### src/rtl/mat_mult_pkg.sv
// ============================================================================
// Module      : mat_mult_pkg
// Description : Shared types and helpers for the N x N matrix-multiply engine.
// Revision    : 1.0 - initial release
// ============================================================================
`default_nettype none

package mat_mult_pkg;

  // Engine control states
  typedef enum logic [1:0] {
    ST_IDLE  = 2'd0,
    ST_RUN   = 2'd1,
    ST_DRAIN = 2'd2,
    ST_DONE  = 2'd3
  } state_t;

  // Tag address field is sized for the largest supported matrix (N*N <= 2^16)
  localparam int TAG_ADDR_W = 16;

  // Per-beat sideband travelling alongside the operand reads
  typedef struct packed {
    logic                  valid;
    logic                  first;
    logic                  last;
    logic [TAG_ADDR_W-1:0] c_addr;
  } tag_t;

  // Address width for an n x n row-major array
  function automatic int addr_width(input int n);
    return (n * n > 1) ? $clog2(n * n) : 1;
  endfunction

endpackage

`default_nettype wire

### src/rtl/mac_unit.sv
// ============================================================================
// Module      : mac_unit
// Description : Signed DW x DW multiply with load/accumulate select. The
//               accumulator is registered; sum presents the value it is
//               about to take so a final result can be captured without
//               waiting a cycle.
// Revision    : 1.0 - initial release
// ============================================================================
`default_nettype none

module mac_unit #(
  parameter int DW = 8,
  parameter int AW = 2 * DW
) (
  input  logic          clk,
  input  logic          reset,
  input  logic [DW-1:0] a,
  input  logic [DW-1:0] b,
  input  logic          en,
  input  logic          load,
  output logic [AW-1:0] sum
);

  logic signed [2*DW-1:0] a_ext;
  logic signed [2*DW-1:0] b_ext;
  logic signed [2*DW-1:0] prod;
  logic        [AW-1:0]   prod_ext;
  logic        [AW-1:0]   acc;

  assign a_ext = {{DW{a[DW-1]}}, a};
  assign b_ext = {{DW{b[DW-1]}}, b};
  assign prod  = a_ext * b_ext;

  // Sign-extend the full-precision product to accumulator width
  if (AW > 2 * DW) begin : g_ext
    assign prod_ext = {{(AW - 2 * DW){prod[2*DW-1]}}, prod};
  end else begin : g_noext
    assign prod_ext = prod[AW-1:0];
  end

  // A first beat restarts the dot product instead of adding to the old one
  assign sum = (load ? '0 : acc) + prod_ext;

  // Accumulator register, updated only on valid beats
  always_ff @(posedge clk or posedge reset) begin
    if (reset) begin
      acc <= '0;
    end else if (en) begin
      acc <= sum;
    end
  end

endmodule

`default_nettype wire

### src/rtl/mat_mult_engine.sv
// ============================================================================
// Module      : mat_mult_engine
// Description : N x N signed matrix multiply C = A*B streaming from two
//               synchronous-read operand RAMs into a result RAM. One
//               (i,j,k) read per cycle, k fastest; one C write per element.
// Revision    : 1.0 - initial release
// ============================================================================
`default_nettype none

module mat_mult_engine
  import mat_mult_pkg::*;
#(
  parameter  int N   = 8,
  parameter  int DW  = 8,
  parameter  int AW  = 2 * DW + $clog2(N),
  parameter  int CW  = 11,
  localparam int ADW = addr_width(N)
) (
  input  logic           clk,
  input  logic           reset,
  input  logic           start,
  input  logic [DW-1:0]  a_rdata,
  input  logic [DW-1:0]  b_rdata,
  output logic [ADW-1:0] a_addr,
  output logic [ADW-1:0] b_addr,
  output logic [ADW-1:0] c_addr,
  output logic [AW-1:0]  c_wdata,
  output logic           c_we,
  output logic           busy,
  output logic           done,
  output logic [CW-1:0]  clock_count
);

  localparam int KW = $clog2(N);

  state_t          state;
  logic            drain_second;
  logic [KW-1:0]   i_cnt;
  logic [KW-1:0]   j_cnt;
  logic [KW-1:0]   k_cnt;
  logic [ADW-1:0]  elem_addr;
  tag_t            issue_tag;
  tag_t            read_tag;
  logic [AW-1:0]   mac_sum;

  logic k_wrap;
  logic j_wrap;
  logic i_wrap;
  logic last_beat;
  logic accept;

  assign k_wrap    = (k_cnt == KW'(N - 1));
  assign j_wrap    = (j_cnt == KW'(N - 1));
  assign i_wrap    = (i_cnt == KW'(N - 1));
  assign last_beat = k_wrap && j_wrap && i_wrap;
  assign accept    = start && ((state == ST_IDLE) || (state == ST_DONE));

  assign busy = (state == ST_RUN) || (state == ST_DRAIN);
  assign done = (state == ST_DONE);

  // Control FSM and issue stage: addresses are stepped incrementally so no
  // multiplier is needed to form i*N+k / k*N+j.
  always_ff @(posedge clk or posedge reset) begin
    if (reset) begin
      state        <= ST_IDLE;
      drain_second <= 1'b0;
      i_cnt        <= '0;
      j_cnt        <= '0;
      k_cnt        <= '0;
      a_addr       <= '0;
      b_addr       <= '0;
      elem_addr    <= '0;
      issue_tag    <= '0;
    end else begin
      case (state)
        ST_IDLE, ST_DONE: begin
          if (start) begin
            state        <= ST_RUN;
            drain_second <= 1'b0;
            i_cnt        <= '0;
            j_cnt        <= '0;
            k_cnt        <= '0;
            a_addr       <= '0;
            b_addr       <= '0;
            elem_addr    <= '0;
            issue_tag    <= '{valid: 1'b1, first: 1'b1, last: 1'b0, c_addr: '0};
          end
        end
        ST_RUN: begin
          if (last_beat) begin
            state           <= ST_DRAIN;
            issue_tag.valid <= 1'b0;
          end else if (!k_wrap) begin
            k_cnt     <= k_cnt + KW'(1);
            a_addr    <= a_addr + ADW'(1);
            b_addr    <= b_addr + ADW'(N);
            issue_tag <= '{valid: 1'b1, first: 1'b0,
                           last: ((k_cnt + KW'(1)) == KW'(N - 1)),
                           c_addr: TAG_ADDR_W'(elem_addr)};
          end else if (!j_wrap) begin
            // Next column of the same row of C: rewind A to the row start
            k_cnt     <= '0;
            j_cnt     <= j_cnt + KW'(1);
            a_addr    <= a_addr - ADW'(N - 1);
            b_addr    <= ADW'(j_cnt) + ADW'(1);
            elem_addr <= elem_addr + ADW'(1);
            issue_tag <= '{valid: 1'b1, first: 1'b1, last: 1'b0,
                           c_addr: TAG_ADDR_W'(elem_addr + ADW'(1))};
          end else begin
            // Next row of C: A continues linearly, B restarts at column 0
            k_cnt     <= '0;
            j_cnt     <= '0;
            i_cnt     <= i_cnt + KW'(1);
            a_addr    <= a_addr + ADW'(1);
            b_addr    <= '0;
            elem_addr <= elem_addr + ADW'(1);
            issue_tag <= '{valid: 1'b1, first: 1'b1, last: 1'b0,
                           c_addr: TAG_ADDR_W'(elem_addr + ADW'(1))};
          end
        end
        ST_DRAIN: begin
          // Two cycles: one for the RAM read, one for the final MAC beat
          drain_second <= 1'b1;
          if (drain_second) begin
            state        <= ST_DONE;
            drain_second <= 1'b0;
          end
        end
        default: state <= ST_IDLE;
      endcase
    end
  end

  // Tag follows the RAM read latency; completed sums go to the C port
  always_ff @(posedge clk or posedge reset) begin
    if (reset) begin
      read_tag <= '0;
      c_we     <= 1'b0;
      c_wdata  <= '0;
      c_addr   <= '0;
    end else begin
      read_tag <= issue_tag;
      c_we     <= read_tag.valid && read_tag.last;
      if (read_tag.valid && read_tag.last) begin
        c_wdata <= mac_sum;
        c_addr  <= ADW'(read_tag.c_addr);
      end
    end
  end

  // Busy-cycle counter, cleared on an accepted start, saturating, held after
  always_ff @(posedge clk or posedge reset) begin
    if (reset) begin
      clock_count <= '0;
    end else if (accept) begin
      clock_count <= '0;
    end else if (busy && (clock_count != {CW{1'b1}})) begin
      clock_count <= clock_count + CW'(1);
    end
  end

  mac_unit #(
    .DW (DW),
    .AW (AW)
  ) u_mac (
    .clk   (clk),
    .reset (reset),
    .a     (a_rdata),
    .b     (b_rdata),
    .en    (read_tag.valid),
    .load  (read_tag.first),
    .sum   (mac_sum)
  );

endmodule

`default_nettype wire

### config.mk
export PLATFORM = ihp-sg13g2
export DESIGN_NAME = mat_mult_engine
export DESIGN_NICKNAME = d
export VERILOG_FILES = /design/src/rtl/mat_mult_pkg.sv /design/src/rtl/mac_unit.sv /design/src/rtl/mat_mult_engine.sv
export SDC_FILE = /design/constraint.sdc
export NUM_CORES = 1
export LEC_CHECK = 0
export BUFFER_PORTS_ARGS = -buffer_cell sg13g2_buf_1
export CORE_AREA = 30 30 228 231
export CTS_BUF_LIST = sg13g2_buf_8 sg13g2_buf_16
export DETAILED_ROUTE_END_ITERATION = 16
export DIE_AREA = 0 0 258 261
export GPL_TIMING_DRIVEN = 1
export PLACE_DENSITY = 0.64
export SYNTH_ARGS = -nofsm -noshare
export SYNTH_HDL_FRONTEND = slang
export SYNTH_SLANG_ARGS = --single-unit
### constraint.sdc
create_clock -name clk -period 5.07 [get_ports clk]
set_input_delay 0.7605 -clock clk [delete_from_list [all_inputs] [get_ports clk]]
set_output_delay 0.7605 -clock clk [all_outputs]
set_load 0.02 [all_outputs]
Word level (Yosys, flattened, before mapping) --
Index checks and enable logic that the tools add are counted.
Word-level totals: flip-flop bits (word level) 104, memory bits (writable) 0, latch bits 0, ROM bits 0, output and inout bits 51, input bits 19, memories 0, logic and storage cells 104
Operators by class: eq/ne operators 14, order comparisons 0, add/subtract/negate cells 11, reduce and logical (&&, ||, !) cells 18, mux-type cells 39, shift-type cells 0, $mul 1, divide/modulo/power cells 0, bitwise logic cells 0
Operators with widths (count):
- 2-to-1 mux 6 bit | 8
- 2-to-1 mux 19 bit | 2
- one-hot mux 19 bit (2 select lines) | 1
- 2-to-1 mux 18 bit | 2
- one-hot mux 6 bit (2 select lines) | 3
- 2-to-1 mux 3 bit | 9
- 2-to-1 mux 11 bit | 2
- adder 19 bit | 1
- one-hot mux 3 bit (2 select lines) | 3
- multiplier 8 x 8 -> 16 bit | 1
- adder 6 x 1 -> 6 bit (second input constant) | 2
- equality test 3 bit (second input constant) | 4
- inequality test 2 bit (second input constant) | 6
- adder 11 x 1 -> 11 bit (second input constant) | 1
- inequality test 11 bit (second input constant) | 1
- adder 3 x 1 -> 3 bit (second input constant) | 3
- adder 6 x 1 -> 7 bit (second input constant) | 1
- adder 6 x 4 -> 6 bit (second input constant) | 1
- 2-to-1 mux 2 bit | 3
- one-hot mux 2 bit (3 select lines) | 1
- AND reduction 3 bit | 2
- nonzero test 2 bit | 3
- subtractor 6 x 3 -> 6 bit (second input constant) | 1
- logical AND 1 bit | 5
- 12 further kinds | 17

Depth between registers and ports, before layout --
Gate-level depths: netlist of the first run.
word-level depth 5, gate-level depth with buffers 28, mapped depth without buffers 22

Cells and area by module --
From an unflattened synthesis of the first run, not the netlist that was laid out.
Unflattened totals: cells, all modules 1273, area total of the unflattened synthesis 17212.1 um^2
By module, submodules not included:
- mac_unit | instances 1, sequential area each 930.8 um^2, cells each 928, area an instance 10348.4 um^2
- mat_mult_engine | instances 1, sequential area each 4164.0 um^2, cells each 345, area an instance 6863.7 um^2

Worst setup path before layout of the first run --
Ideal clock, no wire load.
path kind input -> register, start input port a_rdata[0], end register u_mac.acc[18], stages on the path 24, required time 4951 ps, arrival time 3946 ps, path buffers 2, path slack 1005 ps, cells stage by stage buf_4 nand4_1 xnor2_1 xnor2_1 xnor2_1 nand2_1 and2_1 a221oi_1 or2_1 a21oi_2 o21ai_1 buf_4 mux2_2 xnor2_1 a221oi_1 or4_2 nand3_1 a221oi_1 a21oi_2 a21oi_2 nor2_2 a221oi_1 mux2_1 a21o_1
Between the ends: word-level cells in the longest chain between the ends 2
RTL lines:
- start, declared | line mat_mult_engine.sv:22 | input logic [DW-1:0] a_rdata,
- multiplier 8 x 8 -> 16 bit | line mac_unit.sv:32 | assign prod = a_ext * b_ext;
- adder 19 bit | line mac_unit.sv:42 | assign sum = (load ? '0 : acc) + prod_ext;
- end signal, assigned | line mac_unit.sv:49 | acc <= sum;
- end, declared | line mac_unit.sv:28 | logic [AW-1:0] acc;
Every way passes these cells. A chain may end at the register's enable or synchronous reset.

Worst setup path in the final report of the first run --
start input port b_rdata[0], end register u_mac.acc[18]
Between the ends: word-level cells in the longest chain between the ends 2
RTL lines:
- start, declared | line mat_mult_engine.sv:23 | input logic [DW-1:0] b_rdata,
- multiplier 8 x 8 -> 16 bit | line mac_unit.sv:32
- adder 19 bit | line mac_unit.sv:42
Every way passes these cells.

==> summary.txt, run 1 <==
Floorplan
  • Starting Density: 41.8%
  • Die ar.: 67300 um2
  • Die Span Y: 261 um
  • Die Wd: 258 um
  • Tap cell count: 0
  • Core footprint: 39600 um2
  • Number of cell rows: 53
  • Io pins: 70

Power and ir drop
  • Internal power: 0.00264 W
  • Maximum VDD drop: 4.36 mV
  • Pwr Density: 234 nW/um2
  • Share of power burned in registers: 34.2%
  • P_sw: 0.00144 W
  • P_leak: 1460 nW
  • Combinational Power Share: 48.4%
  • Sw Share: 35.3%
  • Clock power frac: 17.4%

Placed design
  • Placed inst area: 16700 um2
  • DP Wirelength: 24.2 mm
  • Placer Congestion: 0.494
  • IO Port Bufs: 69

Timing
  • Final hold violations: 0
  • Fmax: 222 MHz
  • Final period utilization: 88.9%
  • Pins over their fanout limit: 1
  • Final setup fails: 0
  • Setup TNS: 0 ns
  • Max-slew headroom: 77.2%
  • Final Skew: 0.00304 ns
  • WHS: 0.203 ns
  • Minimum clock period: 4.51 ns
  • Max Slew Vio Count: 0
  • Worst-Margin Slew: 0.572 ns
  • RSZ-0062 raised after global routing: false

Clocking
  • Post CTS Setup Buffer Count: 0
  • H-tree levels: 4
  • CTS Buf Count: 17
  • Clk sinks: 104
  • TritonCTS clock tree: done
  • Hold_buf cts: 0
  • Clock Latency Late Sink: 0.29 ns
  • Clock buffer depth: 2
  • Clock Pin Slew Worst Setup and Hold Paths: 0.03 ns
  • CTS resizes: 0
  • Clock Tree Root: buf_8

Critical path
  • CP max stage delay: 0.31 ns
  • CP delay by family, top: compound AO/OA/AOI/OAI gates
  • CP endpoint kind: flop
  • RR Endpoint: u_mac.acc[18]
  • Required time of the critical path: 5.25 ns
  • R2R cell count: 22
  • CP startpoint: b_rdata[0]
  • Critical path startpoint category: input pin
  • Worst r2r src: read_tag[17]
  • Crit-path max FO: 8
  • Buf/Inv on CP: 4
  • R2r setup slk: 1.29 ns
  • CP arrival: 4.69 ns
  • Slowest stage cell, crit path: a221oi_1
  • Crit path kind: input pin to flop

Global route
  • First-pass GRT wire length: 49.4 mm
  • Initial antenna violation count: 0
  • Largest net degree at the start of global routing: 17
  • Remaining global-route overflow: 0
  • GR Util All Layers: 5.89%
  • Vias in the first global route: 8242

Logic synthesis
  • Synth top area share: 30.8%
  • Main flop type after synthesis: dfrbpq_1
  • Synthesized netlist net count: 1265
  • Top-count cell post-synth: nand2_1
  • Mapped cell area: 16600 um2
  • Synth cell types: 39
  • Synth top cells by count: nand2_1 (175), o21ai_1 (131), nor2_1 (121)
  • Area contributors post-synth: dfrbpq_1 (31%), xnor2_1 (9.6%), nand2_1 (7.7%), o21ai_1 (7.2%), nor2_1 (5.3%)
  • Post-Syn Instances: 1246
  • Register bit total from synthesis: 104
  • Post-synth top area cell: dfrbpq_1
  • Synthesized area per cell: 13.3 um2
  • Sequential area share after synthesis: 30.8%
  • Yosys warns: 1

Route
  • WL/cell: 22.3 um
  • Via/cell ratio: 6.16
  • Via count: 8239
  • WL final: 29.8 mm
  • DRT Metal2 WL: 16.7 mm
  • DRT Pass-1 Iters: 4
  • Final ANT Viol Nets: 0
  • Metal3 wire len: 12.6 mm
  • DR iter-0 viols: 487
  • DRC viols: 0
  • WL Metal4: 629 um

Hold path
  • Hold crit path type: flop to flop
  • Worst hold endpoint: read_tag[17]
  • Hold wc startpoint: issue_tag[17]
  • Hold path cells: 0

Finish
  • ANT cells: 0
  • Post-route cell area: 17500 um2
  • Fraction of layout cells with a size suffix above 1: 2.69%
  • Synthesis-to-finish area growth: 5.58%
  • Final net count: 1350

Status
  • Failing checks: max-fanout violations
  • Status: finished, violations left

Job
  • Max-Cap Viols: 0
## cell usage in the layout (no fill, tap or decap), types with 2 or more instances in the layout
cell,n
nor2_2,3
or4_1,3
and3_1,9
nand3b_1,8
inv_1,45
a21oi_1,86
buf_16,16
buf_1,156
mux2_1,29
nand3_1,33
buf_2,2
or3_1,4
a21o_1,34
nand2_2,2
xor2_1,44
nand2_1,175
nor2b_1,20
nand2b_1,27
nor4_1,13
nor3_1,28
a21oi_2,6
nand4_1,19
and2_1,33
a221oi_1,16
dfrbpq_1,104
o21ai_1,131
a22oi_1,22
xnor2_1,110
nor2_1,121
or2_1,30
## per-stage QoR
step | std cells | total power, W | setup WS, ns | utilization (%)
after floorplan | 1246 | 0.00304 | 1.00 | -
after global placement | 1312 | 0.00336 | 0.380 | 42.1
after detailed placement | 1312 | 0.00338 | 0.301 | 42.1
after CTS | 1337 | 0.00411 | 0.611 | 44.1
after global routing | 1337 | 0.00440 | 0.239 | 44.1
final | 1337 | 0.00409 | 0.565 | 44.1
## area by class of cell
class                           count  area, um2
Sequential cell                   104       5090
Clock buffer                       17        749
Fill cell                        2482      22100
Multi-Input combinational cell   1012      10200
Timing Repair Buffer              158       1150
Inverter                           38        209
Clock inverter                      8       43.5
## worst register-to-register path: stages (launching register included)
cell,delay (ns)
dfrbpq_1,0.22
nand3b_1,0.17
a21oi_1,0.13
o21ai_1,0.15
o21ai_1,0.18
a221oi_1,0.13
o21ai_1,0.17
a22oi_1,0.14
o21ai_1,0.18
a21oi_1,0.15
nor4_1,0.19
a21o_1,0.18
a21oi_2,0.08
a221oi_1,0.20
or4_2,0.17
nand3_1,0.16
a221oi_1,0.25
a21oi_2,0.08
a21oi_2,0.11
nor2_2,0.09
a221oi_1,0.22
mux2_1,0.21
a21o_1,0.10
## per-layer routing
metal | GRT usage (%) | part of all wire (%)
Metal2 | 15.0 | 56
Metal3 | 9.09 | 42
Metal4 | 0 | 2.1
Metal5 | 0 | 0
## state kept, by name, summed over array words and instances (netlist names), 2 cells and up
signal / cells
c_addr: 6
read_tag: 9
i_cnt: 3
a_addr: 6
state: 2
clock_count: 11
c_wdata: 19
b_addr: 6
j_cnt: 3
elem_addr: 6
k_cnt: 3
u_mac.acc: 19
issue_tag: 9
## cell families after synthesis
family / count (synthesis) / share of synthesized area, %
compound gates: 296 / 18.0
xor+xnor: 154 / 13.5
buf+inv: 130 / 7.42
simple gates: 532 / 27.1
mux: 30 / 3.30
flops: 104 / 30.8
## how the worst max path moves through the flow
stage,end,slack (ns),cells after the start
after global placement,u_mac.acc[18],0.38,26
after CTS,u_mac.acc[18],0.61,26
after floorplan,u_mac.acc[18],1.00,24
after detailed placement,u_mac.acc[18],0.30,26
after global routing,u_mac.acc[18],0.24,26
final,u_mac.acc[18],0.56,26
## power groups by stage
stage	combinational [W]	sequential, W	clock, W
floorplan	0.00162	0.00143	0
global placement	0.00195	0.00141	0
detailed placement	0.00197	0.00141	0
CTS	0.00199	0.00140	0.000723
global route	0.00223	0.00141	0.000752
finish	0.00198	0.00140	0.000711
Note: power is estimated with default switching activity, not from simulation.
==> run 2, diff against run 1 <==
--- a/config.mk
+++ b/config.mk
@@ -5,11 +5,12 @@
 export SDC_FILE = /design/constraint.sdc
 export NUM_CORES = 1
 export LEC_CHECK = 0
+export ABC_AREA = 1
 export BUFFER_PORTS_ARGS = -buffer_cell sg13g2_buf_1
-export CORE_AREA = 30 30 228 231
+export CORE_AREA = 30 30 215 218
 export CTS_BUF_LIST = sg13g2_buf_8 sg13g2_buf_16
 export DETAILED_ROUTE_END_ITERATION = 16
-export DIE_AREA = 0 0 258 261
+export DIE_AREA = 0 0 245 248
 export GPL_TIMING_DRIVEN = 1
 export PLACE_DENSITY = 0.64
 export SYNTH_ARGS = -nofsm -noshare
==> constraint.sdc (replaced) <==
create_clock -name clk -period 5.45 [get_ports clk]
set_input_delay 0.8175 -clock clk [delete_from_list [all_inputs] [get_ports clk]]
set_output_delay 0.8175 -clock clk [all_outputs]
set_load 0.02 [all_outputs]
==> run 2 against run 1 <==
  * The flow still finishes with violations (max-fanout violations)
  * Setup slack better by 1.1 ns
  * Clock skew is 0.010 ns higher
  * First-iteration DRC count is 39% lower
  * Clock-buffer cell count stayed put
  * Sequential share of layout area is 4.0 points higher
  * Cell count is 9.7% lower
  * Synthesized cell count is 11% lower
  * Global-route usage is 0.46 points lower
==> summary.txt, run 2 <==
Status
  • Status: finished, violations left
  • Failing checks: max-fanout violations

Route
  • Final ANT Viol Nets: 0
  • DRC viols: 0
  • Via count: 6756
  • WL/cell: 20.3 um
  • Via/cell ratio: 5.60
  • DR iter-0 viols: 295
  • WL final: 24.5 mm
  • DRT Pass-1 Iters: 4

Critical path
  • CP max stage delay: 0.19 ns
  • Slowest stage cell, crit path: buf_1
  • CP endpoint kind: flop
  • Critical path startpoint category: input pin
  • Crit-path max FO: 7
  • CP arrival: 3.91 ns
  • Required time of the critical path: 5.62 ns
  • Crit path kind: input pin to flop
  • CP dominant cell by count: nand2_2

Global route
  • GR Util Metal3: 8.32%
  • Metal2 Use GR: 14.0%
  • Initial antenna violation count: 0
  • GR peak layer: Metal2
  • Largest net degree at the start of global routing: 17
  • Vias in the first global route: 6744
  • GR Layer Usage Metal4: 0.0356%
  • First-pass GRT wire length: 40.9 mm
  • Remaining global-route overflow: 0
  • GR Util All Layers: 5.43%

Timing
  • Final period utilization: 68.6%
  • Fmax: 267 MHz
  • Max-slew headroom: 81.8%
  • Max Slew Vio Count: 0
  • RSZ-0062 raised after global routing: false
  • Final hold violations: 0
  • Minimum clock period: 3.74 ns
  • Setup TNS: 0 ns
  • Pins over their fanout limit: 1
  • Final Skew: 0.0132 ns
  • Final setup fails: 0
  • Worst-Margin Slew: 0.455 ns

Finish
  • Fillers: 2126
  • Regs by FF count: c_wdata (19), u_mac.acc (19), clock_count (11)
  • Final net count: 1220
  • Synthesis-to-finish area growth: 6.73%
  • Post-route cell area: 15400 um2
  • ANT cells: 0
  • Most frequent cells in the layout: nand2_1 (179), inv_1 (139), nor2_1 (122), buf_1 (112), dfrbpq_1 (104)
  • Commonest non-fill, non-tap cell in the layout: nand2_1
  • Fraction of layout cells with a size suffix above 1: 7.29%

Job
  • Max-Cap Viols: 0

Floorplan
  • Io pins: 70
  • Die Span Y: 248 um
  • Core footprint: 34100 um2
  • Die Wd: 245 um
  • Die ar.: 60800 um2
  • Number of cell rows: 49
  • Starting Density: 42.2%
  • Tap cell count: 0

Clocking
  • Clock Tree Root: buf_8
  • H-tree levels: 4
  • Hold_buf cts: 0
  • CTS Buf Count: 17
  • CTS resizes: 0
  • Clk sinks: 104
  • Clock Latency Late Sink: 0.30 ns
  • Post CTS Setup Buffer Count: 0
  • Clock buffer depth: 2
  • Clock Pin Slew Worst Setup and Hold Paths: 0.03 ns
  • TritonCTS clock tree: done

Power and ir drop
  • Maximum VDD drop: 11.8 mV
  • Pwr Density: 264 nW/um2
  • P_leak: 1240 nW
  • Share of power burned in registers: 37.5%
  • P_sw: 0.00148 W
  • Sw Share: 36.3%
  • Internal power: 0.00258 W
  • Combinational Power Share: 46.2%
  • Clock power frac: 16.3%

Logic synthesis
  • Synth cell types: 37
  • Synthesized area per cell: 13.1 um2
  • Post-synth top area cell: dfrbpq_1
  • Synth top area share: 35.4%
  • Synth top cells by count: nand2_1 (179), inv_1 (131), nor2_1 (122)
  • Synthesized netlist net count: 1122
  • Yosys warns: 1
  • Area contributors post-synth: dfrbpq_1 (35%), nand2_1 (9.0%), xnor2_1 (8.9%), nor2_1 (6.1%), nand3_1 (5.8%)
  • Main flop type after synthesis: dfrbpq_1
  • Top-count cell post-synth: nand2_1
  • Mapped cell area: 14400 um2
  • Post-Syn Instances: 1103
  • Register bit total from synthesis: 104
  • Sequential area share after synthesis: 35.4%

Hold path
  • Hold crit path type: flop to flop

Placed design
  • Placed inst area: 14600 um2
  • Placer Congestion: 0.519
  • DP Wirelength: 20.4 mm
  • IO Port Bufs: 69
## run 2: changes by cell type after synthesis, moves of 23 or more
cell / previous run / this run
o21ai_1: 131 / 49
and2_1: 33 / 6
inv_1: 37 / 131
or2_1: 30 / 1
a21o_1: 34 / 11
nand3_1: 33 / 92
nand2_2: 2 / 47
buf_1: 57 / 12
## run 2: worst paths after layout
kind                                from              to  slack (ns)  depth (start not counted)
max                           a_rdata[3]     c_wdata[18]        1.71                         31
min in group asynchronous          reset  clock_count[6]        0.81                          2
min reg2reg                issue_tag[18]    read_tag[18]        0.20                          0
max reg2reg                 read_tag[17]     c_wdata[17]        2.66                         29
min                        issue_tag[18]    read_tag[18]        0.20                          0
max in group asynchronous          reset   u_mac.acc[17]        3.47                          7
## run 2: metrics by stage
stage / total power, W / std cells / hold slack, ns / util, % / worst slack [ns]
6_report: 0.00406 / 1207 / 0.203 / 45.0 / 1.71
5_1_grt: 0.00439 / 1207 / 0.212 / 45.0 / 1.32
4_1_cts: 0.00410 / 1207 / 0.204 / 45.0 / 1.72
3_5_place_dp: 0.00342 / 1182 / 0.196 / 42.7 / 1.42
3_3_place_gp: 0.00338 / 1182 / 0.196 / 42.7 / 1.52
2_1_floorplan: 0.00302 / 1103 / 0.193 / - / 2.02
## run 2: kinds of logic after synthesis
group,after synthesis,synth area share [%]
muxes,7,0.882
DFF,104,35.4
xor gates and xnor gates,121,12.2
buffers and inverters,175,10.1
and+or+nand+nor,543,31.4
AOI/OAI and AO/OA,153,10.1
## run 2: final cells by class
type | count | area (um2) | area share [%]
clock buffer | 17 | 749 | 4.87
clock inverter | 8 | 43.5 | 0.283
inverter | 142 | 811 | 5.27
multi-input combinational | 824 | 7860 | 51.1
sequential | 104 | 5090 | 33.1
timing repair buffer | 112 | 813 | 5.29
## run 2: power groups by stage
stage,clock [W],sequential [W],combinational (W)
6_report,0.000662,0.00152,0.00188
5_1_grt,0.000702,0.00154,0.00214
4_1_cts,0.000675,0.00152,0.00190
3_5_place_dp,0,0.00153,0.00189
3_3_place_gp,0,0.00153,0.00186
2_1_floorplan,0,0.00157,0.00145
## run 2: layer usage
layer | up-vias | part of all wire, % | wire length [um]
Metal1 | 3766 | - | -
Metal2 | 2894 | 57 | 13900
Metal3 | 96 | 41 | 10200
Metal4 | 0 | 1.9 | 466
Metal5 | - | 0 | 0
## run 2: worst max-delay path, delay by kind of cell
family / cells / cell delay (ns)
XOR/XNOR: 8 / 1.19
buffers and inverters: 3 / 0.33
AND/OR/NAND/NOR: 20 / 1.57
==> run 3, diff against run 2 <==
==> constraint.sdc (replaced) <==
create_clock -name clk -period 3.9 [get_ports clk]
set_input_delay 0.585 -clock clk [delete_from_list [all_inputs] [get_ports clk]]
set_output_delay 0.585 -clock clk [all_outputs]
set_load 0.02 [all_outputs]
==> run 3 against run 2 <==
  * The run still ends with max-fanout violations unresolved
  * Die area is the same
  * Design area up 0.20%
  * Sequential share of layout area is 0.066 points lower
  * Clock power grew 41%
  * Register-to-register slack worse by 1.4 ns
  * Critical path type unchanged
  * Largest cell class unchanged
==> summary.txt, run 3 (synthesized netlist as in run 2, its figures left out) <==
Status
  • Status: finished, violations left
  • Failing checks: max-fanout violations

Critical path
  • Buf/Inv on CP: 3
  • CP arrival: 3.65 ns
  • CP dominant cell by count: nand2_2
  • R2r setup slk: 1.23 ns
  • Required time of the critical path: 4.07 ns
  • Worst r2r src: read_tag[17]
  • Crit-path max FO: 6
  • CP delay by family, top: simple AND/OR/NAND/NOR gates
  • Crit path kind: input pin to flop
  • CP startpoint: b_rdata[4]
  • Slowest stage cell, crit path: xor2_1
  • CP max stage delay: 0.19 ns
  • RR Endpoint: c_wdata[17]
  • CP endpoint kind: flop
  • Critical path startpoint category: input pin
  • Critical path depth in cells: 32
  • Critical path endpoint: c_wdata[17]
  • R2R cell count: 28

Finish
  • Post-route cell area: 15400 um2
  • Synthesis-to-finish area growth: 6.94%
  • Final Util: 45.1%
  • Fraction of layout cells with a size suffix above 1: 7.35%
  • Regs by FF count: c_wdata (19), u_mac.acc (19), clock_count (11)
  • Most frequent cells in the layout: nand2_1 (179), inv_1 (139), nor2_1 (122), buf_1 (115), dfrbpq_1 (104)
  • Final net count: 1224
  • ANT cells: 0
  • Commonest non-fill, non-tap cell in the layout: nand2_1

Clocking
  • Clock Latency Late Sink: 0.30 ns
  • Clock buffer depth: 2
  • Post CTS Setup Buffer Count: 0
  • Clock Pin Slew Worst Setup and Hold Paths: 0.03 ns
  • H-tree levels: 4
  • TritonCTS clock tree: done
  • Clock Tree Root: buf_8
  • Hold_buf cts: 0
  • CTS resizes: 0
  • Clk sinks: 104
  • CTS Buf Count: 17

Hold path
  • Hold crit path type: flop to flop
  • Hold wc startpoint: issue_tag[1]

Global route
  • Vias in the first global route: 6795
  • First-pass GRT wire length: 40.0 mm
  • Initial antenna violation count: 0
  • GR Util All Layers: 5.34%
  • Remaining global-route overflow: 0
  • Largest net degree at the start of global routing: 17

Floorplan
  • Number of cell rows: 49
  • Die Wd: 245 um
  • Tap cell count: 0
  • Io pins: 70
  • Starting Density: 42.2%
  • Core footprint: 34100 um2
  • Die Span Y: 248 um
  • Die ar.: 60800 um2

Route
  • Final ANT Viol Nets: 0
  • Via count: 6704
  • Via/cell ratio: 5.54
  • WL final: 24.1 mm
  • WL/cell: 19.9 um
  • DR iter-0 viols: 283
  • DRC viols: 0
  • DRT Pass-1 Iters: 4

Timing
  • Minimum clock period: 3.48 ns
  • Max Slew Vio Count: 0
  • Fmax: 287 MHz
  • Final period utilization: 89.3%
  • Final Skew: 0.0144 ns
  • Pins over their fanout limit: 1
  • Worst-Margin Slew: 0.441 ns
  • Final setup fails: 0
  • Max-slew headroom: 82.4%
  • RSZ-0062 raised after global routing: false
  • Setup TNS: 0 ns
  • Final hold violations: 0

Placed design
  • Placer Congestion: 0.517
  • DP Wirelength: 19.9 mm
  • IO Port Bufs: 69
  • Placed inst area: 14600 um2

Power and ir drop
  • Total Power: 0.00567 W
  • Maximum VDD drop: 11.8 mV
  • Pwr Density: 368 nW/um2
  • P_leak: 1230 nW

Job
  • Max-Cap Viols: 0
[run 3: cell types whose count changed in the layout (fill, tap and decap cells not counted)]
cell / delta
buf_2: +1
buf_1: +3
[run 3: where the power goes]
group / total (W) / internal, W / switching (W)
clock network: 0.000931 / 0.000620 / 0.000309
registers: 0.00213 / 0.00200 / 0.000129
logic: 0.00261 / 0.000995 / 0.00162
total: 0.00567 / 0.00361 / 0.00205
[run 3: how the worst min path moves through the flow]
stage	to	slack, ns	cells past startpoint
2_1_floorplan	read_tag[17]	0.19	0
3_3_place_gp	read_tag[2]	0.20	0
3_5_place_dp	read_tag[18]	0.20	0
4_1_cts	read_tag[18]	0.20	0
5_1_grt	read_tag[1]	0.21	0
6_report	read_tag[1]	0.20	0
[run 3: through the flow]
step | worst slack (ns) | hold slack [ns] | std cells
final | 0.417 | 0.204 | 1211
after global placement | 0.236 | 0.196 | 1186
after global routing | 0.0233 | 0.208 | 1211
after floorplan | 0.707 | 0.193 | 1103
after CTS | 0.427 | 0.204 | 1211
after detailed placement | 0.112 | 0.198 | 1186
[run 3: layout make-up]
| type | count | area [um2] |
|---|---|---|
| clock buffers | 17 | 749 |
| repair buffers | 116 | 844 |
| multi-input cells | 824 | 7860 |
| clock inverters | 8 | 43.5 |
| inverters | 142 | 811 |
| fillers | 2158 | 18700 |
| flip-flops and latches | 104 | 5090 |
[run 3: per-layer routing]
metal   up-vias  routed length, um  share of wire, %  GRT usage (%)
Metal1     3770                  -                 -              -
Metal5        -                  0                 0              0
Metal3       62              10100                42           8.44
Metal4        0                320               1.3              0
Metal2     2872              13700                57           13.5
